**config.mk**
```make
export PLATFORM = ihp-sg13g2
export DESIGN_NAME = telemetry_packetizer
export DESIGN_NICKNAME = d
export VERILOG_FILES = /design/src/rtl/telemetry_packetizer.sv
export SDC_FILE = /design/constraint.sdc
export NUM_CORES = 1
export LEC_CHECK = 0
export BUFFER_PORTS_ARGS = -buffer_cell sg13g2_buf_2
export CAP_MARGIN = 5
export CORE_UTILIZATION = 35
export CTS_CLUSTER_SIZE = 7
export DETAILED_ROUTE_END_ITERATION = 16
export HOLD_SLACK_MARGIN = 0.02
export PLACE_DENSITY_LB_ADDON = 0.05
export SLEW_MARGIN = 10
export SYNTH_ARGS = -nofsm -noshare
export SYNTH_HDL_FRONTEND = slang
export SYNTH_SLANG_ARGS = --single-unit
```
**constraint.sdc**
```tcl
create_clock -name clk -period 1.3 [get_ports clk]
set_input_delay 0.195 -clock clk [delete_from_list [all_inputs] [get_ports clk]]
set_output_delay 0.195 -clock clk [all_outputs]
set_load 0.05 [all_outputs]
```
**src/rtl/telemetry_packetizer.sv**
```systemverilog
// telemetry_packetizer: snapshots sampler, RO and clock counters plus status and streams them as a framed byte packet; define TELEMETRY_CHECKSUM_EN to insert an XOR checksum byte before the trailer
module telemetry_packetizer #(
    parameter int CS_W       = 16,
    parameter int NUM_RO     = 2,
    parameter int RO_CNT_W   = 16,
    parameter int SEL_W      = 6,
    parameter int RAND_BYTES = 1,
    parameter int WAIT_FRESH = 0
) (
    input  logic                         clk,
    input  logic                         rst,
    input  logic                         enable,
    input  logic                         cs_req,
    input  logic [CS_W-1:0]              cs_cnt,
    input  logic [NUM_RO*RO_CNT_W-1:0]   ro_cnt,
    input  logic [RO_CNT_W-1:0]          clk_cnt,
    input  logic [NUM_RO*SEL_W-1:0]      ro_sel,
    input  logic                         matched,
    input  logic                         no_found,
    input  logic [8*RAND_BYTES-1:0]      rand_bits,
    output logic [7:0]                   tx_byte,
    output logic                         tx_valid,
    input  logic                         tx_ready,
    output logic                         busy,
    output logic                         pkt_done
);
    localparam int CSB   = (CS_W + 7) / 8;
    localparam int ROB   = (RO_CNT_W + 7) / 8;
    localparam int CSX   = 8 * CSB;
    localparam int ROX   = 8 * ROB;
    localparam int NB    = 1 + CSB + (NUM_RO + 1) * ROB + NUM_RO + 1 + RAND_BYTES;
`ifdef TELEMETRY_CHECKSUM_EN
    localparam int BN    = NB + 1;
`else
    localparam int BN    = NB;
`endif
    localparam int IW    = $clog2(BN);
    localparam int O_RO  = 1 + CSB;
    localparam int O_CLK = O_RO + NUM_RO * ROB;
    localparam int O_SEL = O_CLK + ROB;
    localparam int O_ST  = O_SEL + NUM_RO;
    localparam int O_RND = O_ST + 1;

    typedef enum logic [2:0] {IDLE, WAIT_CS, HDR, BODY, TRL} state_t;

    state_t            state_q, state_d;
    logic [7:0]        body_q [BN];
    logic [7:0]        body_d [BN];
    logic [7:0]        snap   [BN];
    logic [CS_W-1:0]   cs_q, cs_d;
    logic              fresh_q, fresh_d;
    logic [7:0]        seq_q, seq_d;
    logic [IW-1:0]     idx_q, idx_d;
    logic [7:0]        tx_byte_q, tx_byte_d;
    logic              tx_valid_q, tx_valid_d;
    logic              busy_q, busy_d;
    logic              pkt_done_q, pkt_done_d;
    logic              acc, snap_en;
    logic [CSX-1:0]    cs_ext;
    logic [ROX-1:0]    ro_ext, clk_ext;
`ifdef TELEMETRY_CHECKSUM_EN
    logic [7:0]        chk_x;
`endif

    // Assemble the packet body from live inputs; a coincident cs_req supplies the sample directly
    always_comb begin
        snap    = '{default: 8'h00};
        cs_ext  = CSX'(cs_req ? cs_cnt : cs_q);
        clk_ext = ROX'(clk_cnt);
        ro_ext  = '0;
        snap[0] = seq_q;
        for (int j = 0; j < CSB; j++) snap[1+j] = cs_ext[8*(CSB-1-j) +: 8];
        for (int i = 0; i < NUM_RO; i++) begin
            ro_ext = ROX'(ro_cnt[i*RO_CNT_W +: RO_CNT_W]);
            for (int j = 0; j < ROB; j++) snap[O_RO+i*ROB+j] = ro_ext[8*(ROB-1-j) +: 8];
        end
        for (int j = 0; j < ROB; j++) snap[O_CLK+j] = clk_ext[8*(ROB-1-j) +: 8];
        for (int i = 0; i < NUM_RO; i++) snap[O_SEL+i] = 8'(ro_sel[i*SEL_W +: SEL_W]);
        snap[O_ST] = {matched, no_found, !(fresh_q | cs_req), 5'b0};
        for (int j = 0; j < RAND_BYTES; j++) snap[O_RND+j] = rand_bits[8*(RAND_BYTES-1-j) +: 8];
`ifdef TELEMETRY_CHECKSUM_EN
        chk_x = '0;
        for (int k = 1; k < NB; k++) chk_x = chk_x ^ snap[k];
        snap[NB] = chk_x;
`endif
    end

    // Packet sequencing: header, indexed body bytes, trailer, with next byte preloaded on accept
    always_comb begin
        state_d    = state_q;
        idx_d      = idx_q;
        tx_byte_d  = tx_byte_q;
        seq_d      = seq_q;
        pkt_done_d = 1'b0;
        acc        = tx_valid_q && tx_ready;
        case (state_q)
            IDLE:    if (enable) state_d = (WAIT_FRESH == 0 || fresh_q) ? HDR : WAIT_CS;
            WAIT_CS: state_d = !enable ? IDLE : (fresh_q ? HDR : WAIT_CS);
            HDR: if (acc) begin
                state_d   = BODY;
                idx_d     = '0;
                tx_byte_d = body_q[0];
            end
            BODY: if (acc) begin
                state_d   = (idx_q == IW'(BN - 1)) ? TRL : BODY;
                idx_d     = idx_q + IW'(1);
                tx_byte_d = (idx_q == IW'(BN - 1)) ? 8'hAA : body_q[idx_q + IW'(1)];
            end
            TRL: if (acc) begin
                state_d    = IDLE;
                pkt_done_d = 1'b1;
                seq_d      = seq_q + 8'd1;
            end
            default: state_d = IDLE;
        endcase
        snap_en    = (state_q == IDLE || state_q == WAIT_CS) && state_d == HDR;
        tx_byte_d  = snap_en ? 8'h55 : tx_byte_d;
        tx_valid_d = state_d == HDR || state_d == BODY || state_d == TRL;
        busy_d     = tx_valid_d;
        fresh_d    = cs_req | (fresh_q & !snap_en);
        cs_d       = cs_req ? cs_cnt : cs_q;
        if (snap_en) body_d = snap;
        else body_d = body_q;
    end

    // State, snapshot and registered outputs
    always_ff @(posedge clk) begin
        if (rst) begin
            state_q    <= IDLE;
            body_q     <= '{default: 8'h00};
            cs_q       <= '0;
            fresh_q    <= 1'b0;
            seq_q      <= '0;
            idx_q      <= '0;
            tx_byte_q  <= '0;
            tx_valid_q <= 1'b0;
            busy_q     <= 1'b0;
            pkt_done_q <= 1'b0;
        end else begin
            state_q    <= state_d;
            body_q     <= body_d;
            cs_q       <= cs_d;
            fresh_q    <= fresh_d;
            seq_q      <= seq_d;
            idx_q      <= idx_d;
            tx_byte_q  <= tx_byte_d;
            tx_valid_q <= tx_valid_d;
            busy_q     <= busy_d;
            pkt_done_q <= pkt_done_d;
        end
    end

    assign tx_byte  = tx_byte_q;
    assign tx_valid = tx_valid_q;
    assign busy     = busy_q;
    assign pkt_done = pkt_done_q;
endmodule

```
==> impl_metrics.tcl, run 1 <==
set metrics [dict create \
    clockBufferDepth 3 \
    synth_area_leaders "dfrbpq_1, nand2_1, a21oi_1, mux4_1, nor2_1" \
    rsz0062_at_grt "yes" \
    hpwl_um 22600 \
    slew_headroom 0.891 \
    dp.cells 1035 \
    netlist.top_cell.by_area "dfrbpq_1" \
    routedWlPerCell_um 24.5 \
    track_usage 0.0769 \
    num_rows 49 \
    synth_top_area_share 0.540 \
    drv_slew 0 \
    layout.cells.non_filler 1166 \
    synth_top_cells_by_count "nand2_1, dfrbpq_1, a21oi_1, nor2_1, buf_1" \
    drt_iter0_markers 225 \
    start_kind "flop" \
    firstDrtPassIters 4 \
    cap_violations 0 \
    synth.distinct_cells 36 \
    vias 6137 \
    grt_pass1_vias 6694 \
    cts.clk_slew.worst_paths_ns 0.03 \
    nets 1250 \
    drv_fanout 1 \
    ant_nets 0 \
    fillerInstances 2034 \
    drt-metal2-wl_um 15400 \
    avgSynthCellArea_um2 16.8 \
    grt-ovfl-total 0 \
    num_tap_cells 0 \
    yosysWarnings 1 \
    hp-start "ro_cnt[15]" \
    synthFlopType "dfrbpq_1" \
    ctsHtreeMaxLevel 5 \
    cts_tree "built" \
    end_kind "flop" \
    die-area_um2 50000 \
    grt_max_degree 17 \
    cts_made_buffers 49 \
    p_per_area_nw_per_um2 688 \
    die_h_um 223 \
    outcome "finished with violations" \
    failed_checks "fanout limit" \
    min_period_over_period 0.958 \
    synth_sequential_area_ratio 0.540 \
    ys_ff_latch 137 \
    drive_gt1_frac 0.166 \
    rr_startpoint "state_q[1]" \
    start_util 0.357 \
    finClkSkew_ns 0.00959 \
    tightest_slew_ns 0.274 \
    setup_viol 0 \
    multi_input_area_um2 5040 \
    gp_congestion 0.514 \
    clockRootBuffer "buf_8" \
    metal4WireLength_um 488 \
    clk_latency_ns 0.37 \
    critPathRequiredTime_ns 1.53 \
    area_growth_pct 41.6 \
    numPortBuffers 101 \
    grt_pass1_wl_um 44700 \
    synthCells 739 \
    post-route-worst-setup-slack_ns 0.0552 \
    ir_worst_vdd_mv 18.5 \
    fin_util 0.505 \
    worstSetupStartpoint "state_q[1]" \
    p_leak_nw 1190 \
    seq_area_um2 6710 \
    design_area_um2 17600 \
    hp-class "in2reg" \
    synth.most_common_cell "nand2_1" \
    worstPathMaxFanout 5 \
    fmax_ghz 0.803 \
    via_per_inst 5.26 \
    synth_area_um2 12400 \
    critical_path_arrival_ns 1.48 \
    finalHoldViolations 0 \
    dpl-instance-area_um2 14900 \
    drc_errors 0 \
    insertedDiodeCount 0 \
    cts.sinks 137 \
    postRouteWirelength_um 28600 \
    critical_path_class "reg2reg" \
    fin_hold_ws_ns 0.0479 \
    ios 102 \
    grt_antenna_before_repair 0 \
    wl_metal3_um 12700 \
    fp.coreArea_um2 34900 \
    dp_slack_ns -0.0717 \
    die_width_um 223 \
    period_needed_ns 1.24 \
]
[power breakdown]
part,switching (mW),internal (mW)
logic,0.421,0.416
registers,0.0871,5.98
clock network,1.55,3.66
total,2.06,10.1
[cell usage in the layout, fill, tap and decap left out, drive strengths merged, types with 2 or more instances in the layout]
cell and instances:
and3 2, xnor2 3, a21oi 122, nand2 172
tiehi 137, mux2 11, nor3 12, buf 276
nor2 50, nand2b 5, dfrbpq 137, nor4 6
a221oi 8, a21o 4, and2 9, mux4 15
dlygate4sd3 69, or2 3, inv 31, nand4 4
xor2 6, nor2b 24, a22oi 13, nand3b 3
o21ai 34, nand3 7
[sequential cells by signal (all words and copies together), names as in the netlist]
| register | cells |
|---|---|
| body_q | 95 |
| busy | 1 |
| cs_q | 16 |
| fresh_q | 1 |
| idx_q | 4 |
| pkt_done | 1 |
| seq_q | 8 |
| state_q | 3 |
| tx_byte | 8 |
[worst max-delay path: stages, from the launching register on]
cell and delay, ns:
dfrbpq_1 0.23, nor2b_1 0.15, nand2_1 0.19, nor4_1 0.30, o21ai_1 0.11, o21ai_1 0.13
[final timing paths]
path / endpoint / slack [ns] / cells past startpoint
max: tx_byte[1] / 0.06 / 5
min: body_q[79] / 0.05 / 3
max reg2reg: tx_byte[1] / 0.06 / 5
min reg2reg: body_q[79] / 0.30 / 2
[cell families after synthesis]
| family | Yosys count | synth area share |
|---|---|---|
| buf+inv | 85 | 0.0560 |
| other cells | 1 | 0.000584 |
| xor+xnor | 9 | 0.0105 |
| mux | 26 | 0.0620 |
| compound gates | 181 | 0.139 |
| flops | 137 | 0.540 |
| simple gates | 300 | 0.192 |
[through the flow]
step	setup TNS (ns)	power (mW)
2_1_floorplan	0	6.49
3_5_place_dp	-0.561	6.82
4_1_cts	0	12.2
5_1_grt	-0.0430	12.5
3_3_place_gp	0	6.81
6_report	0	12.1
[area by class of cell]
type	count	share of cell area
inverters	22	0.00690
clock buffers	49	0.0854
clock inverters	9	0.00278
repair buffers	296	0.181
multi-input cells	516	0.286
flip-flops and latches	137	0.381
tie cells	137	0.0565
[repair_timing]
item	in CTS	in global routing
hold endpoints to repair	68	1
setup buffers	0	4
endpoints found under the setup margin	18	25
resized for setup	2	11
pin swaps	0	3
hold buffers	68	1
[layer usage]
metal | up-vias | GRT usage | share of wire
Metal2 | 2719 | 0.191 | 0.54
Metal4 | 2 | 0.0000870 | 0.017
Metal1 | 3343 | - | -
Metal3 | 73 | 0.124 | 0.44
Metal5 | - | 0 | 0.00028
No activity file was read; power rests on OpenSTA's default activity.
==> run 2: changes to the inputs <==
--- a/config.mk
+++ b/config.mk
@@ -5,11 +5,11 @@
 export SDC_FILE = /design/constraint.sdc
 export NUM_CORES = 1
 export LEC_CHECK = 0
-export BUFFER_PORTS_ARGS = -buffer_cell sg13g2_buf_2
 export CAP_MARGIN = 5
 export CORE_UTILIZATION = 35
 export CTS_CLUSTER_SIZE = 7
 export DETAILED_ROUTE_END_ITERATION = 16
+export DONT_BUFFER_PORTS = 1
 export HOLD_SLACK_MARGIN = 0.02
 export PLACE_DENSITY_LB_ADDON = 0.05
 export SLEW_MARGIN = 10
==> constraint.sdc (replaced) <==
create_clock -name clk -period 1.13 [get_ports clk]
set_input_delay 0.1695 -clock clk [delete_from_list [all_inputs] [get_ports clk]]
set_output_delay 0.1695 -clock clk [all_outputs]
set_load 0.05 [all_outputs]
==> run 2 against run 1 <==
Compared with the run above:
- the run ends with fanout limit, setup timing unresolved
- worst hold slack improved by 0.0048 ns
- cell area about the same
- register-to-register slack worse by 0.06 ns
- setup slack worse by 0.062 ns
- sequential power grew 15%
- final cell count shrank 6.4%
- combinational power up 17%
- critical path depth unchanged
- via count is 3.3% lower
- core utilization barely moved
- global-route usage shrank 0.24 points
- critical endpoint is now body_q[101]
- largest cell class unchanged
- highest routed layer is now Metal4
==> impl_metrics.tcl, run 2 (same netlist as run 1, synthesis figures left out) <==
set metrics [dict create \
    outcome "finished with violations" \
    failed_checks "fanout limit, setup timing" \
    hpwl_um 21100 \
    critical_path_class "in2reg" \
    p_per_area_nw_per_um2 794 \
    ios 102 \
    num_rows 49 \
    grt_use_metal4 0.00122 \
    layout.cells.non_filler 1091 \
    grt_pass1_vias 6024 \
    end_kind "flop" \
    grt_antenna_before_repair 0 \
    min_period_over_period 1.01 \
    top_register "body_q" \
    critical-path-slowest-cell "dlygate4sd3_1" \
    crit_buf_inv 4 \
    routedWlPerCell_um 27.0 \
    critical_path_arrival_ns 1.38 \
    seq_area_um2 6730 \
    post-route-worst-setup-slack_ns -0.00699 \
    clk_latency_ns 0.37 \
    gp_congestion 0.511 \
    slowest_delay_ns 0.49 \
    finalHoldViolations 0 \
    gr-usage-metal3 0.117 \
    cp_cell_sequence "buf_16 > dlygate4sd3_1 > buf_16 > dlygate4sd3_1 > a21oi_1" \
    finClkSkew_ns 0.00413 \
    ir_worst_vdd_mv 18.2 \
    gr-max-usage-layer "Metal2" \
    start_util 0.357 \
    grt_use_metal2 0.188 \
    die_h_um 223 \
    p_leak_nw 1200 \
    drive_gt1_frac 0.134 \
    drv_fanout 5 \
    die_width_um 223 \
    dp_slack_ns -0.168 \
    worstPathMaxFanout 35 \
    path_delay_family "buffers and inverters" \
    nets 1174 \
    drv_slew 0 \
    insertedDiodeCount 0 \
    cts_made_buffers 49 \
    start_kind "primary input" \
    rsz0062_at_grt "yes" \
    multi_input_area_um2 5110 \
    grt_max_degree 136 \
    slew_headroom 0.751 \
    hp-class "in2reg" \
    final_common_cell "nand2_1" \
    clockBufferDepth 3 \
    dp.cells 918 \
    clockRootBuffer "buf_8" \
    track_usage 0.0745 \
    num_tap_cells 0 \
    ant_nets 0 \
    via_per_inst 5.44 \
    drc_errors 0 \
    area_growth_pct 41.7 \
    ctsHtreeMaxLevel 5 \
    vias 5937 \
    cts.clk_slew.worst_paths_ns 0.02 \
    critPathRequiredTime_ns 1.37 \
    setup_viol 4 \
    numPortBuffers 0 \
    fmax_ghz 0.880 \
    firstDrtPassIters 4 \
    largest_reg_flops 95 \
    tightest_slew_ns 0.625 \
    fillerInstances 2010 \
    cap_violations 0 \
    cts.sinks 137 \
    cts_tree "built" \
    fp.coreArea_um2 34900 \
    grt_pass1_wl_um 42500 \
    period_needed_ns 1.14 \
    layout_common_cells "nand2_1, tiehi, dfrbpq_1, a21oi_1, dlygate4sd3_1" \
    die-area_um2 50000 \
    grt-ovfl-total 0 \
    postRouteWirelength_um 29400 \
    drt_iter0_markers 217 \
    reg_top3 "body_q x95, cs_q x16" \
]
-- run 2: metrics by stage --
| stage | cell area (µm²) | setup TNS [ns] | power [mW] | hold slack, ns | util |
|---|---|---|---|---|---|
| after floorplan | 13400 | -0.0140 | 7.46 | 0.275 | - |
| after global placement | 13900 | -0.572 | 7.67 | 0.279 | 0.399 |
| after detailed placement | 13900 | -0.951 | 7.68 | 0.279 | 0.399 |
| after CTS | 16800 | -0.00454 | 13.9 | -0.113 | 0.483 |
| after global routing | 17600 | -0.535 | 14.4 | 0.0322 | 0.506 |
| final | 17600 | -0.0216 | 14.0 | 0.0527 | 0.506 |
-- run 2: timing repair --
| item | CTS | global route |
|---|---|---|
| hold buffers | 74 | 22 |
| setup endpoints to repair | 22 | 89 |
| hold endpoints to repair | 132 | 86 |
| setup buffers | 2 | 12 |
| resized for setup | 28 | 43 |
| pin swaps | 8 | 24 |
-- run 2: area by class of cell --
class	instances	share of cell area
clock buffers	50	0.0857
clock inverters	9	0.00278
inverters	22	0.00690
multi-input cells	516	0.290
flip-flops and latches	137	0.382
tie cells	137	0.0564
repair buffers	220	0.177
-- run 2: final timing paths --
check,start,to,slack (ns),cells after the start
worst min-delay path,rst,pkt_done,0.05,2
worst max-delay path,rst,body_q[101],-0.007,5
worst min register to register,body_q[71],body_q[71],0.30,2
worst max register to register,idx_q[1],tx_byte[5],-0.007,6
-- run 2: routing by layer --
metal | wire [µm] | up-vias
Metal1 | - | 3197
Metal2 | 16100 | 2687
Metal3 | 13000 | 53
Metal4 | 324 | 0
Metal5 | 0 | -
-- run 2: where the power goes --
part	switching [mW]	internal, mW
clock network	1.79	4.23
registers	0.103	6.88
logic	0.485	0.498
total	2.38	11.6
